## config.mk

```make
export PLATFORM = ihp-sg13g2
export DESIGN_NAME = pe_mac
export DESIGN_NICKNAME = d
export VERILOG_FILES = /design/src/rtl/pe_pkg.sv /design/src/rtl/pe_mul.sv /design/src/rtl/pe_mac.sv
export SDC_FILE = /design/constraint.sdc
export NUM_CORES = 1
export LEC_CHECK = 0
export BUFFER_PORTS_ARGS = -buffer_cell sg13g2_buf_2
export CAP_MARGIN = 0
export CORE_MARGIN = 24
export CORE_UTILIZATION = 30
export CTS_CLUSTER_SIZE = 8
export DETAILED_ROUTE_END_ITERATION = 12
export SLEW_MARGIN = 10
export SYNTH_ARGS = -nofsm -noshare
export SYNTH_HDL_FRONTEND = slang
export SYNTH_SLANG_ARGS = --single-unit
export TNS_END_PERCENT = 1
```

## constraint.sdc

```tcl
create_clock -name clk -period 3.5 [get_ports clk]
set_input_delay 0 -clock clk [delete_from_list [all_inputs] [get_ports clk]]
set_output_delay 0 -clock clk [all_outputs]
set_load 0.02 [all_outputs]
```

## src/rtl/pe_pkg.sv

```systemverilog
// rtl/pe_pkg.sv - shared widths, operand mode and saturation bounds for the pe_mac PE
package pe_pkg;

  localparam int PE_DATA_W = 8;
  localparam int PE_WGT_W  = 8;
  localparam int PE_ACC_W  = 24;

  typedef enum logic {PE_UNSIGNED, PE_SIGNED} pe_mode_e;

  // Bounds are returned 64 bits wide; callers keep the low acc_w bits (acc_w <= 63).
  function automatic logic [63:0] sat_max(input int acc_w, input pe_mode_e mode);
    if (mode == PE_SIGNED) return (64'd1 << (acc_w - 1)) - 64'd1;
    return (64'd1 << acc_w) - 64'd1;
  endfunction

  function automatic logic [63:0] sat_min(input int acc_w, input pe_mode_e mode);
    if (mode == PE_SIGNED) return ~((64'd1 << (acc_w - 1)) - 64'd1);
    return '0;
  endfunction

endpackage

```

## src/rtl/pe_mul.sv

```systemverilog
// rtl/pe_mul.sv - combinational signed/unsigned multiplier for pe_mac
module pe_mul
  import pe_pkg::*;
#(
  parameter int A_W = PE_WGT_W,
  parameter int B_W = PE_DATA_W
) (
  input  logic [A_W-1:0]     a,
  input  logic [B_W-1:0]     b,
  input  logic               signed_mode,
  output logic [A_W+B_W-1:0] product
);

  localparam int P_W = A_W + B_W;

  pe_mode_e         mode;
  logic             a_ext;
  logic             b_ext;
  logic [P_W-1:0]   a_x;
  logic [P_W-1:0]   b_x;

  assign mode  = pe_mode_e'(signed_mode);
  assign a_ext = (mode == PE_SIGNED) & a[A_W-1];
  assign b_ext = (mode == PE_SIGNED) & b[B_W-1];
  assign a_x   = {{B_W{a_ext}}, a};
  assign b_x   = {{A_W{b_ext}}, b};

  // Low P_W bits of the product of the extended operands are exact in both modes.
  assign product = a_x * b_x;

endmodule

```

## src/rtl/pe_mac.sv

```systemverilog
// rtl/pe_mac.sv - double-buffered weight MAC PE; define PE_SAT_EN to clamp the sum instead of wrapping
module pe_mac
  import pe_pkg::*;
#(
  parameter int DATA_W = PE_DATA_W,
  parameter int WGT_W  = PE_WGT_W,
  parameter int ACC_W  = PE_ACC_W
) (
  input  logic              clk,
  input  logic              rst_n,
  input  logic [WGT_W-1:0]  w_in,
  input  logic              w_load_en,
  input  logic              w_swap,
  input  logic              signed_mode,
  input  logic              PE_en,
  input  logic              PE_stall,
  input  logic              in_valid,
  input  logic [DATA_W-1:0] ifmap,
  input  logic [ACC_W-1:0]  psum_in,
  output logic [DATA_W-1:0] ifmap_out,
  output logic              out_valid,
  output logic [ACC_W-1:0]  psum_out
);

  localparam int P_W = DATA_W + WGT_W;

  logic [WGT_W-1:0] shadow;
  logic [WGT_W-1:0] active;
  logic [P_W-1:0]   prod;
  logic             prod_sign;
  logic [ACC_W-1:0] prod_ext;
  logic [ACC_W-1:0] sum;

  pe_mul #(.A_W(WGT_W), .B_W(DATA_W)) u_mul (
    .a           (active),
    .b           (ifmap),
    .signed_mode (signed_mode),
    .product     (prod)
  );

  assign prod_sign = signed_mode & prod[P_W-1];
  assign prod_ext  = PE_en ? {{(ACC_W - P_W){prod_sign}}, prod} : '0;

`ifdef PE_SAT_EN
  localparam logic [63:0] S_MAX64 = sat_max(ACC_W, PE_SIGNED);
  localparam logic [63:0] S_MIN64 = sat_min(ACC_W, PE_SIGNED);
  localparam logic [63:0] U_MAX64 = sat_max(ACC_W, PE_UNSIGNED);
  localparam logic [ACC_W-1:0] S_MAX = S_MAX64[ACC_W-1:0];
  localparam logic [ACC_W-1:0] S_MIN = S_MIN64[ACC_W-1:0];
  localparam logic [ACC_W-1:0] U_MAX = U_MAX64[ACC_W-1:0];

  logic [ACC_W:0] sum_wide;

  assign sum_wide = {signed_mode & psum_in[ACC_W-1], psum_in}
                  + {signed_mode & prod_ext[ACC_W-1], prod_ext};

  // Signed overflow shows as disagreement between the guard bit and the ACC_W sign bit.
  always_comb begin
    sum = sum_wide[ACC_W-1:0];
    if (signed_mode) begin
      if (sum_wide[ACC_W] != sum_wide[ACC_W-1]) sum = sum_wide[ACC_W] ? S_MIN : S_MAX;
    end else if (sum_wide[ACC_W]) begin
      sum = U_MAX;
    end
  end
`else
  assign sum = psum_in + prod_ext;
`endif

  always_ff @(posedge clk) begin
    if (!rst_n) begin
      shadow    <= '0;
      active    <= '0;
      ifmap_out <= '0;
      psum_out  <= '0;
      out_valid <= 1'b0;
    end else begin
      if (w_load_en) shadow <= w_in;
      if (w_swap)    active <= w_load_en ? w_in : shadow;
      if (!PE_stall) begin
        out_valid <= in_valid;
        ifmap_out <= ifmap;
        psum_out  <= sum;
      end
    end
  end

endmodule

```

Word-level counts from Yosys, hierarchy flattened
Cells that the tools add are included.

storage, ports and cells
  input port bits = 48
  output and inout bits = 33
  flip-flop bits (word level) = 49
  word-level logic and storage cells = 12

cells by class
  mux-type cells = 2
  bitwise gates (word level) = 3
  add/sub/neg operators = 1
  $mul = 1

operators by type and width
  cell            count
  $add 24x24->24  1
  $mux 24         1
  $mul 9x9->16    1
  $mux 8          1
  $and 1x1->1     3

Logic depth before layout (Yosys ltp)
Gate-level depths: netlist of the first run.

  depth after elaboration = 5
  depth in mapped cells = 28
  depth with buffers taken out = 21

Hierarchy
From an unflattened synthesis of the first run, not the netlist that was laid out.

unflattened totals
  cell total of the unflattened synthesis = 1179
  area, all modules = 13926.4 µm²

by module, submodules not included
  module  area each (µm²)  sequential area each (µm²)  times used  cells each
  pe_mul  7073.8           0.0                         1           671
  pe_mac  6852.6           2400.5                      1           508

Worst setup path after synthesis of the first run
OpenSTA, ideal clock, no wires.

  path kind = reg-to-reg
  start point = register active[1]
  end point = register psum_out[23]
  required time = 3380 ps
  buffers on the path = 4
  cell stages (with the launch flop) = 26
  period minus slack after synthesis = 3690 ps
  arrival time = 3570 ps
  setup time = 120 ps
  setup slack = -190 ps
  path through = dfrbpq_1 buf_16 nand4_1 o21ai_1 buf_2 xor2_1 xnor2_1 xnor2_1 xnor2_1 a21o_1 buf_8 or3_1 nand4_1 xnor2_1 xor2_1 and3_2 a221oi_1 or3_1 buf_4 a221oi_1 a221oi_1 nor4_2 or2_1 a22oi_1 or4_1 nand3_1

on the way
  longest elaborated chain between the ends = 4

RTL lines
  element                 RTL line      text
  start, declared         pe_mac.sv:28  logic [WGT_W-1:0] active;
  start signal, assigned  pe_mac.sv:79  if (w_swap) active <= w_load_en ? w_in : shadow;
  $mul 9x9->16 (*)        pe_mul.sv:29  assign product = a_x * b_x;
  $and 1x1->1             pe_mac.sv:41  assign prod_sign = signed_mode & prod[P_W-1];
  $mux 24 (*)             pe_mac.sv:42  assign prod_ext = PE_en ? {{(ACC_W - P_W){prod_sign}}, prod} : '0;
  $add 24x24->24 (*)      pe_mac.sv:67  assign sum = psum_in + prod_ext;
  end signal, assigned    pe_mac.sv:83  psum_out <= sum;
  end, declared           pe_mac.sv:22  output logic [ACC_W-1:0] psum_out

Every way passes the cells marked *; elsewhere a longest branch is shown, timed or not.
A chain may end at the register's enable or synchronous reset.

Worst setup path after layout of the first run
  start point = register active[3]
  end point = register psum_out[23]

The elaborated chain is that of the path after synthesis.

==> results of run 1 <==
## synth_stat cells (2+ instances only)
library cell     instances
sg13g2_nand2_1         144
sg13g2_xnor2_1         110
sg13g2_a21oi_1         100
sg13g2_nor2_1           88
sg13g2_o21ai_1          88
sg13g2_dfrbpq_1         49
sg13g2_nand3_1          47
sg13g2_xor2_1           44
sg13g2_and2_1           38
sg13g2_buf_1            33
sg13g2_a22oi_1          32
sg13g2_buf_8            31
sg13g2_nand2b_1         31
sg13g2_inv_1            30
sg13g2_nand4_1          30
sg13g2_nor3_1           28
sg13g2_mux2_1           23
sg13g2_nor2b_1          20
sg13g2_a21o_1           18
sg13g2_a221oi_1         15
sg13g2_and3_1           15
sg13g2_or2_1            14
sg13g2_buf_4            13
sg13g2_nand3b_1         11
sg13g2_buf_2            10
sg13g2_nand2_2          10
sg13g2_or3_1             8
sg13g2_and4_1            6
sg13g2_a21oi_2           5
sg13g2_nor4_1            5
sg13g2_nor4_2            5
sg13g2_buf_16            2
sg13g2_mux2_2            2
sg13g2_nor3_2            2
sg13g2_or2_2             2
sg13g2_or4_1             2
## cell families after synthesis
family	after synthesis
other	1
xor gates and xnor gates	154
buffers and inverters	120
and+or+nand+nor	511
muxes	25
AOI/OAI and AO/OA	258
DFF	49
## through the flow
stage          instance area, sq um  hold slack, ps    util  total power [mW]
2_1_floorplan                 14110           114.5       -             1.454
3_3_place_gp                  16430           182.3  0.3626             1.719
3_5_place_dp                  16430           196.0  0.3626             1.740
4_1_cts                       16950           12.53  0.3741             2.133
5_1_grt                       17200           9.230  0.3794             2.283
6_report                      17200           35.39  0.3794             2.151
## worst max-delay path: cells and delay by family, from the launching register on
kind,cells,cell delay [ps]
compound gates,9,1180
simple gates,9,990
buf+inv,9,900
xor+xnor,3,370
flops,1,230
## power by group through the flow
stage / Clock, mW / Combinational [mW] / Sequential, mW
2_1_floorplan: 0 / 0.598 / 0.855
3_3_place_gp: 0 / 0.881 / 0.838
3_5_place_dp: 0 / 0.901 / 0.839
4_1_cts: 0.381 / 0.921 / 0.832
5_1_grt: 0.407 / 1.04 / 0.835
6_report: 0.373 / 0.945 / 0.832
## repair_timing
item,4_1_cts,5_1_grt
setup buffers,21,21
setup endpoints to repair,10,10
endpoints found under the hold margin,2,0
hold buffers,2,0
pin swaps,54,58
resized for setup,13,23
## worst paths after layout
path | startpoint | endpoint | slack (ps)
min reg2reg | psum_out[21] | psum_out[21] | 300
max reg2reg | active[3] | psum_out[23] | -290
max | active[3] | psum_out[23] | -290
min | psum_in[23] | psum_out[23] | 40
## flip-flops by register name (all words and copies together) (netlist names)
name	cells
psum_out	24
active	8
ifmap_out	8
shadow	8
out_valid	1
## cell type report
cell class	count	area (sq um)
clock buffers	9	212.3
clock inverters	7	38.10
fillers	3086	28120
inverters	31	176.0
multi-input cells	948	9916
flip-flops and latches	49	2411
tie cells	49	355.6
repair buffers	472	4086
## cell usage in the layout (no fill, tap or decap), types with 2 or more instances in the layout
cell type	instances
sg13g2_a21o_1	17
sg13g2_a21oi_1	91
sg13g2_a21oi_2	14
sg13g2_a221oi_1	15
sg13g2_a22oi_1	32
sg13g2_and2_1	38
sg13g2_and3_1	14
sg13g2_and3_2	2
sg13g2_and4_1	6
sg13g2_buf_1	308
sg13g2_buf_2	133
sg13g2_buf_4	8
sg13g2_buf_8	30
sg13g2_dfrbpq_1	43
sg13g2_dfrbpq_2	6
sg13g2_dlygate4sd3_1	2
sg13g2_inv_1	36
sg13g2_mux2_1	23
sg13g2_mux2_2	2
sg13g2_nand2_1	141
sg13g2_nand2_2	13
sg13g2_nand2b_1	31
sg13g2_nand3_1	47
sg13g2_nand3b_1	11
sg13g2_nand4_1	30
sg13g2_nor2_1	87
sg13g2_nor2_2	2
sg13g2_nor2b_1	20
sg13g2_nor3_1	26
sg13g2_nor3_2	4
sg13g2_nor4_1	5
sg13g2_nor4_2	5
sg13g2_o21ai_1	88
sg13g2_or2_1	14
sg13g2_or2_2	2
sg13g2_or3_1	8
sg13g2_or4_1	2
sg13g2_tiehi	49
sg13g2_xnor2_1	110
sg13g2_xor2_1	44
## per-layer routing
layer | vias up | global-route usage | part of all wire
Metal1 | 4703 | - | -
Metal2 | 3756 | 0.1652 | 0.57
Metal3 | 195 | 0.08694 | 0.39
Metal4 | 0 | 0.0009435 | 0.037
Metal5 | - | 0 | 0
==> summary.md, run 1 <==
| Metric | Value |
|---|---|
| Delay of the slowest critical-path stage | `230 ps` |
| Final GP Congestion | `0.4866` |
| Total Wirelength | `32,360 microns` |
| Hold Path Depth | `3` |
| Top-Level Pins | `81` |
| Post-synthesis simple-gate area fraction | `0.3322` |
| Worst slew pin tran | `284.2 ps` |
| Worst Setup Path Type | `flip-flop to flip-flop` |
| Net Sw Power | `0.6892 mW` |
| Tap Cells | `0` |
| Count of antenna-violating nets left after detailed routing | `0` |
| Number of instances in the synthesized netlist | `1,118` |
| Worst-path maximum fanout | `7` |
| Post-Layout Cell Count | `1,565` |
| Routed vias | `8,654` |
| Share of the synthesized area in the top cell type | `0.1745` |
| Die Height | `262.2 microns` |
| Share of final-layout standard cells stronger than drive strength 1 | `0.1450` |
| Top area cells in the synthesized netlist | `sg13g2_dfrbpq_1 (17%), sg13g2_xnor2_1 (12%), sg13g2_nand2_1 (7.6%)` |
| DR WL/cell | `about 21 microns` |
| Clock slew at reported path FFs | `40 ps` |
| Setup repair after global routing missed its margin | `true` |
| Ant. Diodes | `0` |
| Count of standard-cell rows | `56` |
| Worst Hold Class | `input pin to flip-flop` |
| Worst Setup Slack post-DPL | `-250.0 ps` |
| Fin crit period | `3787 ps` |
| Portion of netlist area occupied by mux cells | `0.03324` |
| Setup TNS after final layout | `-2025 ps` |
| Total die area | `68,730 sq um` |
| Worst EP arrival | `around 3900 ps` |
| Number of endpoints with negative hold slack in the final report | `0` |
| Critical Path RT | `3570 ps` |
| First-pass iteration count of the detailed router | `5` |
| Synth warnings | `1` |
| Clock power share | `0.174` |
| Post-synthesis compound-gate area fraction | `0.1869` |
| Maximum resistive drop on vdd | `between 3 and 4 mV` |
| Fmax achieved | `approximately 260 MHz` |
| Power per cell area | `125.1 nW/um^2` |
| Max-fanout violation count | `0` |
| Clock Skews | `about 5.3 ps` |
| Slowest cell on the critical path | `sg13g2_dfrbpq_2` |
| Detailed-route DRC error count | `0` |
| Total clock sinks | `slightly below 50` |
| Max Buffers Root-to-Sink | `2` |
| Placed Cells incl. Taps | `1,506` |
| Max capacitance violation total | `0` |
| Clock tree from TritonCTS | `done` |
| Vias per inst | `between 5 and 6` |
| Total Nets Final | `between 1,500 and 2,000` |
| Part of the total power dissipated in combinational logic | `0.439` |
| Effective utilization at floorplan | `0.3036` |
| Via count of the first global-routing pass | `8,477` |
| Crit path top cell by count | `sg13g2_buf_1` |
| Netlist area before placement | `13,760 sq um` |
| Core area | `about 45,000 sq um` |
| Portion of the clock cycle consumed by the worst path in the final layout | `1.082` |
| Routed Metal4 length | `1188 microns` |
| Share of the synthesized netlist area taken by xor and xnor gates | `0.1625` |
| Count of pins over their slew limit | `0` |
| Initial DRC Count | `between 400 and 500` |
| Wl on Metal2 | `18,590 microns` |
| Wire length of the first global-routing pass | `51,180 microns` |
| Failing checks | `setup timing` |
| Combinational family with the most area after synthesis | `simple AND/OR/NAND/NOR gates` |
| Number of buffers created by CTS | `9` |
| Metal3 WL post-DR | `12,590 microns` |
| Sequential cell fraction of total power | `0.387` |
| Int Power | `1.460 mW` |
| Area growth, synth to finish | `24.98%` |
| Port Buf Inserts | `80` |
| Half-perimeter wire length after detailed placement | `26,990 microns` |
| Post-route worst setup slack | `-287.3 ps` |
| P_leak | `roughly 1800 nW` |
| Proportion of synthesized chip area in sequential cells | `0.1745` |
| Net switching share of the total power | `0.3205` |
| Cell type contributing the most total cell area after synthesis | `sg13g2_dfrbpq_1` |
| Clock root cell | `sg13g2_buf_8` |
| Final setup violation count | `10` |
| Sort of element at the start of the critical path | `flip-flop` |
| Flop and latch count out of synthesis | `49` |
| Rel. slew slack | `0.8866` |
| Distinct cell type count of the synthesized netlist | `between 40 and 50` |
| Overall Global Routing Usage | `0.06116` |
| Status | `finished, violations left` |
| Most used flip-flop cell after synthesis | `sg13g2_dfrbpq_1` |
| R2R depth | `30` |
| Mean instance size in the synthesized netlist | `roughly 12 sq um` |
| Maximum number of pins on one net before global-route repair | `9` |
| Die W | `between 200 and 300 microns` |
| Kind of end point of the critical path | `flip-flop` |
| H-Tree Depth | `3` |
| Initial antenna violation count | `0` |
| Insertion delay of the later-clocked pin in the worst-skew pair | `190 ps` |
| Final global-route overflow total | `0` |
No activity file was read; power rests on OpenSTA's default activity.
==> inputs of run 2 (changes only) <==
--- a/config.mk
+++ b/config.mk
@@ -11,8 +11,10 @@
 export CORE_UTILIZATION = 30
 export CTS_CLUSTER_SIZE = 8
 export DETAILED_ROUTE_END_ITERATION = 12
+export RECOVER_POWER = 50
 export SLEW_MARGIN = 10
 export SYNTH_ARGS = -nofsm -noshare
 export SYNTH_HDL_FRONTEND = slang
+export SYNTH_HIERARCHICAL = 1
 export SYNTH_SLANG_ARGS = --single-unit
 export TNS_END_PERCENT = 1
==> summary.md, run 2 <==
| Metric | Value |
|---|---|
| Proportion of synthesized chip area in sequential cells | `0.1724` |
| Cell type contributing the most total cell area after synthesis | `sg13g2_dfrbpq_1` |
| Via count of the first global-routing pass | `8,933` |
| Crit Reg-Reg Endpoint | `psum_out[17]` |
| Most common cell in the synthesized netlist | `sg13g2_nand2_1` |
| Clock slew at reported path FFs | `roughly 40 ps` |
| Die Height | `263.5 microns` |
| H-Tree Depth | `3` |
| Netlist area before placement | `around 14,000 sq um` |
| P_leak | `1804 nW` |
| Setup slack of the most critical reg-to-reg path | `-430 ps` |
| Worst Setup Path Type | `flip-flop to flip-flop` |
| Vias per inst | `between 5 and 6` |
| Port Buf Inserts | `80` |
| Routed vias | `9,215` |
| Maximum resistive drop on vdd | `2.875 mV` |
| Total clock sinks | `49` |
| Setup repair after global routing missed its margin | `true` |
| Portion of the clock cycle consumed by the worst path in the final layout | `1.123` |
| Fin crit period | `3930 ps` |
| Failing checks | `setup timing` |
| Rel. slew slack | `0.8546` |
| Count of pins over their slew limit | `0` |
| Fin Hold WS | `17.44 ps` |
| Max Buffers Root-to-Sink | `2` |
| Effective utilization at floorplan | `0.3060` |
| Filler cell count in the final layout | `3,047` |
| Top area cells in the synthesized netlist | `sg13g2_dfrbpq_1 (17%), sg13g2_xnor2_1 (12%), sg13g2_nand2_1 (8.9%)` |
| Critical Path RT | `3560 ps` |
| Max capacitance violation total | `0` |
| Worst-path maximum fanout | `7` |
| Most frequent cells after synthesis | `sg13g2_nand2_1 (170), sg13g2_xnor2_1 (116), sg13g2_o21ai_1 (110), sg13g2_nor2_1 (83), sg13g2_a21oi_1 (77)` |
| Initial DRC Count | `476` |
| Share of final-layout standard cells stronger than drive strength 1 | `0.1017` |
| Count of standard-cell rows | `56` |
| Clock tree from TritonCTS | `done` |
| Overall Global Routing Usage | `0.06175` |
| Delay of the slowest critical-path stage | `230 ps` |
| Number of endpoints with negative hold slack in the final report | `0` |
| Share of the synthesized area in the top cell type | `0.1724` |
| DR WL/cell | `20.22 microns` |
| Core area | `around 46,000 sq um` |
| Final GP Congestion | `~0.51` |
| Power per cell area | `123.6 nW/um^2` |
| Slowest cell on the critical path | `sg13g2_a221oi_1` |
| Initial antenna violation count | `0` |
| Number of instances in the synthesized netlist | `1,179` |
| Mean instance size in the synthesized netlist | `11.81 sq um` |
| CP Capture Point | `psum_out[17]` |
| Post-route worst setup slack | `-430.0 ps` |
| Most used cells in the layout excluding fill and tap cells | `sg13g2_buf_1 (406), sg13g2_nand2_1 (165), sg13g2_xnor2_1 (116)` |
| Wire length of the first global-routing pass | `~52,000 microns` |
| Top-Level Pins | `just over 80` |
| First-pass iteration count of the detailed router | `5` |
| Tap Cells | `0` |
| Total Wirelength | `33,610 microns` |
| Start point of the critical path | `active[4]` |
| Total die area | `69,410 sq um` |
| Total Nets Final | `1,705` |
| R2R depth | `31` |
| Count of antenna-violating nets left after detailed routing | `0` |
| Worst slew pin tran | `364.6 ps` |
| Insertion delay of the later-clocked pin in the worst-skew pair | `180 ps` |
| Die W | `263.5 microns` |
| Worst r2r src | `active[4]` |
| Ant. Diodes | `0` |
| Largest reg by FF count | `psum_out` |
| Status | `finished, violations left` |
| Commonest non-fill, non-tap cell in the layout | `sg13g2_buf_1` |
| Worst Hold Class | `input pin to flip-flop` |
| Maximum number of pins on one net before global-route repair | `9` |
| Clock root cell | `sg13g2_buf_8` |
| Crit path top cell by count | `sg13g2_o21ai_1` |
| Clock Skews | `4.620 ps` |
| Most used flip-flop cell after synthesis | `sg13g2_dfrbpq_1` |
| Kind of end point of the critical path | `flip-flop` |
| Number of buffers created by CTS | `9` |
| Area growth, synth to finish | `26.75%` |
| Half-perimeter wire length after detailed placement | `about 28,000 microns` |
| Final setup violation count | `17` |
| Sort of element at the start of the critical path | `flip-flop` |
| Detailed-route DRC error count | `0` |
| Final global-route overflow total | `0` |
| Synth warnings | `4` |
| Flop and latch count out of synthesis | `49` |
| Fmax achieved | `254.5 MHz` |
| Distinct cell type count of the synthesized netlist | `39` |
| Number of flip-flops under the largest register name | `24` |
| Worst EP arrival | `3990 ps` |
| Max-fanout violation count | `0` |
| Worst Setup Slack post-DPL | `-439.1 ps` |
-- run 2: cell types whose count changed in the layout (fill, tap and decap cells not counted), moves of 14 or more --
| cell | change |
|---|---|
| sg13g2_buf_1 | +98 |
| sg13g2_nand2_1 | +24 |
| sg13g2_o21ai_1 | +22 |
| sg13g2_a21oi_1 | -20 |
| sg13g2_a21o_1 | +15 |
| sg13g2_buf_2 | -42 |
| sg13g2_or2_1 | +18 |
| sg13g2_and2_1 | +14 |
-- run 2: how the worst min path moves through the flow --
| stage | slack (ps) | startpoint | depth (start not counted) | endpoint |
|---|---|---|---|---|
| finish | 20 | w_swap | 3 | active[2] |
| CTS | 6 | w_swap | 3 | active[2] |
| global route | 30 | w_swap | 3 | active[2] |
| detailed placement | 200 | in_valid | 3 | out_valid |
| floorplan | 110 | ifmap[0] | 2 | ifmap_out[0] |
| global placement | 200 | w_swap | 3 | active[2] |
-- run 2: repair_timing --
| action | 4_1_cts | 5_1_grt |
|---|---|---|
| hold buffers | 1 | 0 |
| endpoints found under the hold margin | 1 | 0 |
| setup buffers | 60 | 28 |
| setup endpoints to repair | 12 | 18 |
| pin swaps | 50 | 57 |
| resized for setup | 29 | 27 |
-- run 2: critical path, delay by kind of cell, from the launching register on --
| kind | cells | cell delay (ps) |
|---|---|---|
| buffers and inverters | 6 | 550 |
| AOI/OAI and AO/OA | 9 | 1060 |
| xor gates and xnor gates | 4 | 550 |
| and+or+nand+nor | 12 | 1430 |
| DFF | 1 | 210 |
-- run 2: final cells by class --
cell class	count	area (sq um)	area share
inverters	37	203.2	0.01151
clock buffers	9	212.3	0.01203
flip-flops and latches	49	2413	0.1367
tie cells	49	355.6	0.02015
clock inverters	7	38.10	0.002158
multi-input cells	998	10320	0.5849
repair buffers	513	4106	0.2326
-- run 2: layer usage --
| layer | global-route usage | wire length (microns) | part of all wire |
|---|---|---|---|
| Metal2 | 0.1490 | 17550 | 0.52 |
| Metal3 | 0.1025 | 14960 | 0.45 |
| Metal4 | 0.0001250 | 1089 | 0.032 |
| Metal5 | 0 | 4 | 0.00012 |
-- run 2: power by group --
group	internal, mW	switching (mW)
combinational	0.446	0.540
sequential	0.812	0.0181
clock	0.196	0.167
total	1.45	0.725
-- run 2: through the flow --
step | total power, mW | util | setup TNS [ps] | instance area (sq um) | cells
after floorplan | 1.468 | - | -603.0 | 14290 | 1227
final | 2.181 | 0.3878 | -5041 | 17650 | 1662
after global placement | 1.722 | 0.3642 | -3109 | 16580 | 1562
after detailed placement | 1.743 | 0.3642 | -4021 | 16580 | 1562
after global routing | 2.319 | 0.3878 | -10420 | 17650 | 1662
after CTS | 2.156 | 0.3819 | -3085 | 17390 | 1639
-- run 2: logic make-up (layout without fill, tap and decap cells) --
kind of cell | Yosys count | in the layout | synth area share
other cells | 1 | 49 | 0.0005211
buf+inv | 131 | 566 | 0.09550
mux | 16 | 16 | 0.02085
simple gates | 554 | 554 | 0.3486
xor+xnor | 156 | 156 | 0.1626
compound gates | 272 | 272 | 0.1995
flops | 49 | 49 | 0.1724
==> inputs of run 3 (changes only) <==
--- a/config.mk
+++ b/config.mk
@@ -7,10 +7,10 @@
 export LEC_CHECK = 0
 export BUFFER_PORTS_ARGS = -buffer_cell sg13g2_buf_2
 export CAP_MARGIN = 0
-export CORE_MARGIN = 24
 export CORE_UTILIZATION = 30
 export CTS_CLUSTER_SIZE = 8
 export DETAILED_ROUTE_END_ITERATION = 12
+export PLACE_DENSITY = 0.58
 export RECOVER_POWER = 50
 export SLEW_MARGIN = 10
 export SYNTH_ARGS = -nofsm -noshare
==> summary.md, run 3 (same netlist as run 2, synthesis figures left out) <==
| Metric | Value |
|---|---|
| Failing checks | `setup timing` |
| Setup slack of the most critical reg-to-reg path | `-410 ps` |
| Routed vias | `8,964` |
| Critical Path RT | `3550 ps` |
| Sequential Area | `roughly 2400 sq um` |
| Power per cell area | `123.9 nW/um^2` |
| Final global-route overflow total | `0` |
| Number of endpoints with negative hold slack in the final report | `0` |
| Total clock sinks | `~50` |
| Share of final-layout standard cells stronger than drive strength 1 | `0.1009` |
| Via count of the first global-routing pass | `around 8,900` |
| Number of flip-flops under the largest register name | `24` |
| Rel. slew slack | `0.8423` |
| Filler cell count in the final layout | `3,099` |
| Worst slew pin tran | `395.3 ps` |
| Worst Setup Path Type | `flip-flop to flip-flop` |
| First-pass iteration count of the detailed router | `4` |
| Total Wirelength | `approximately 32,000 microns` |
| Maximum resistive drop on vdd | `2.048 mV` |
| Delay of the slowest critical-path stage | `220 ps` |
| Worst-path maximum fanout | `7` |
| Setup TNS after final layout | `-4040 ps` |
| Clock Skews | `about 10 ps` |
| Max capacitance violation total | `0` |
| Fin crit period | `3910 ps` |
| Vias per inst | `5.483` |
| Final GP Congestion | `0.5152` |
| Die W | `250.5 microns` |
| Clock slew at reported path FFs | `~30 ps` |
| Port Buf Inserts | `80` |
| Commonest non-fill, non-tap cell in the layout | `sg13g2_buf_1` |
| Fmax achieved | `255.8 MHz` |
| Portion of the clock cycle consumed by the worst path in the final layout | `1.117` |
| Tap Cells | `0` |
| Clock tree from TritonCTS | `done` |
| R2R depth | `31` |
| Placed Cells incl. Taps | `1,566` |
| Count of pins over their slew limit | `0` |
| Number of buffers created by CTS | `9` |
| Setup repair after global routing missed its margin | `true` |
| Most used cells in the layout excluding fill and tap cells | `sg13g2_buf_1 (372), sg13g2_nand2_1 (162), sg13g2_xnor2_1 (116)` |
| Max-fanout violation count | `0` |
| Maximum number of pins on one net before global-route repair | `9` |
| Start point of the critical path | `active[4]` |
| CP Capture Point | `psum_out[16]` |
| Worst r2r src | `active[4]` |
| Count of antenna-violating nets left after detailed routing | `0` |
| Area used by multi-input combinational logic | `10,260 sq um` |
| Total die area | `62,730 sq um` |
| Ant. Diodes | `0` |
| Initial antenna violation count | `0` |
| Count of standard-cell rows | `56` |
| Sort of element at the start of the critical path | `flip-flop` |
| DR WL/cell | `19.46 microns` |
| Core area | `45,520 sq um` |
| Effective utilization at floorplan | `0.3060` |
| Worst EP arrival | `between 3000 and 4000 ps` |
| Detailed-route DRC error count | `0` |
| Overall Global Routing Usage | `0.06655` |
| Critical path depth | `31` |
| H-Tree Depth | `3` |
| Insertion delay of the later-clocked pin in the worst-skew pair | `180 ps` |
| Buffering stage count on the worst path with inverters included | `8` |
| Kind of end point of the critical path | `flip-flop` |
| Worst Hold Class | `input pin to flip-flop` |
| Status | `finished, violations left` |
| Slowest cell on the critical path | `sg13g2_dfrbpq_2` |
| Largest reg by FF count | `psum_out` |
| P_leak | `1809 nW` |
| Crit Reg-Reg Endpoint | `psum_out[16]` |
| Initial DRC Count | `just under 500` |
| Final standard cell utilization of the core | `0.3831` |
| Area growth, synth to finish | `25.20%` |
| Final setup violation count | `12` |
| Die Height | `250.5 microns` |
| Cell type group with the largest total delay on the critical path | `simple AND/OR/NAND/NOR gates` |
| Clock root cell | `sg13g2_buf_8` |
| Post-route worst setup slack | `-409.7 ps` |
| Post-Layout Cell Count | `1,635` |
| Max Buffers Root-to-Sink | `2` |
| Top-Level Pins | `81` |
| Total Nets Final | `roughly 1,700` |
| Wire length of the first global-routing pass | `51,410 microns` |
| Half-perimeter wire length after detailed placement | `between 20,000 and 30,000 microns` |
[run 3: worst reg2reg max path, delay by kind of cell (launching register included)]
kind | cells | stage delay [ps]
buffers and inverters | 8 | 750
XOR/XNOR | 5 | 650
AO/OA/AOI/OAI | 7 | 910
flip-flops | 1 | 220
AND/OR/NAND/NOR | 11 | 1270
[run 3: cell type report]
class / instances / area share
sequential: 49 / 0.1385
tie: 49 / 0.02040
multi-input combinational: 998 / 0.5885
clock buffer: 9 / 0.01217
timing repair buffer: 486 / 0.2266
clock inverter: 7 / 0.002185
inverter: 37 / 0.01165
[run 3: worst min-delay path by stage]
| stage | startpoint | end | slack (ps) | cells after the start |
|---|---|---|---|---|
| floorplan | ifmap[0] | ifmap_out[0] | 110 | 2 |
| global placement | in_valid | out_valid | 190 | 3 |
| detailed placement | in_valid | out_valid | 200 | 3 |
| CTS | rst_n | psum_out[3] | 10 | 2 |
| global route | rst_n | psum_out[3] | 20 | 2 |
| finish | rst_n | psum_out[3] | 20 | 2 |
[run 3: metrics by stage]
stage	cell area [sq um]	hold slack, ps	power, mW	setup WS [ps]
final	17440	23.89	2.160	-409.7
after global routing	17440	21.08	2.308	-689.0
after CTS	17290	12.88	2.156	-318.1
after detailed placement	16690	195.9	1.754	-496.9
after global placement	16690	190.0	1.739	-419.7
after floorplan	14290	114.5	1.468	-155.1
[run 3: power breakdown]
| part | switching, mW | internal [mW] |
|---|---|---|
| Sequential | 0.0160 | 0.812 |
| Combinational | 0.526 | 0.441 |
| Clock | 0.166 | 0.196 |
| Total | 0.709 | 1.45 |
[run 3: repair_timing]
action / in CTS / in global routing
endpoints found under the hold margin: 1 / 0
setup endpoints to repair: 12 / 13
setup buffers: 32 / 21
resized for setup: 26 / 16
hold buffers: 1 / 0
cloned: 0 / 0
pin swaps: 37 / 44
[run 3: routing by layer]
layer   up-vias  GRT usage  part of all wire  routed length, microns
Metal1     4897          -                 -                       -
Metal2     3907     0.1586              0.52                   16640
Metal3      160     0.1118              0.45                   14460
Metal4        0          0             0.022                     713
Metal5        -          0                 0                       0
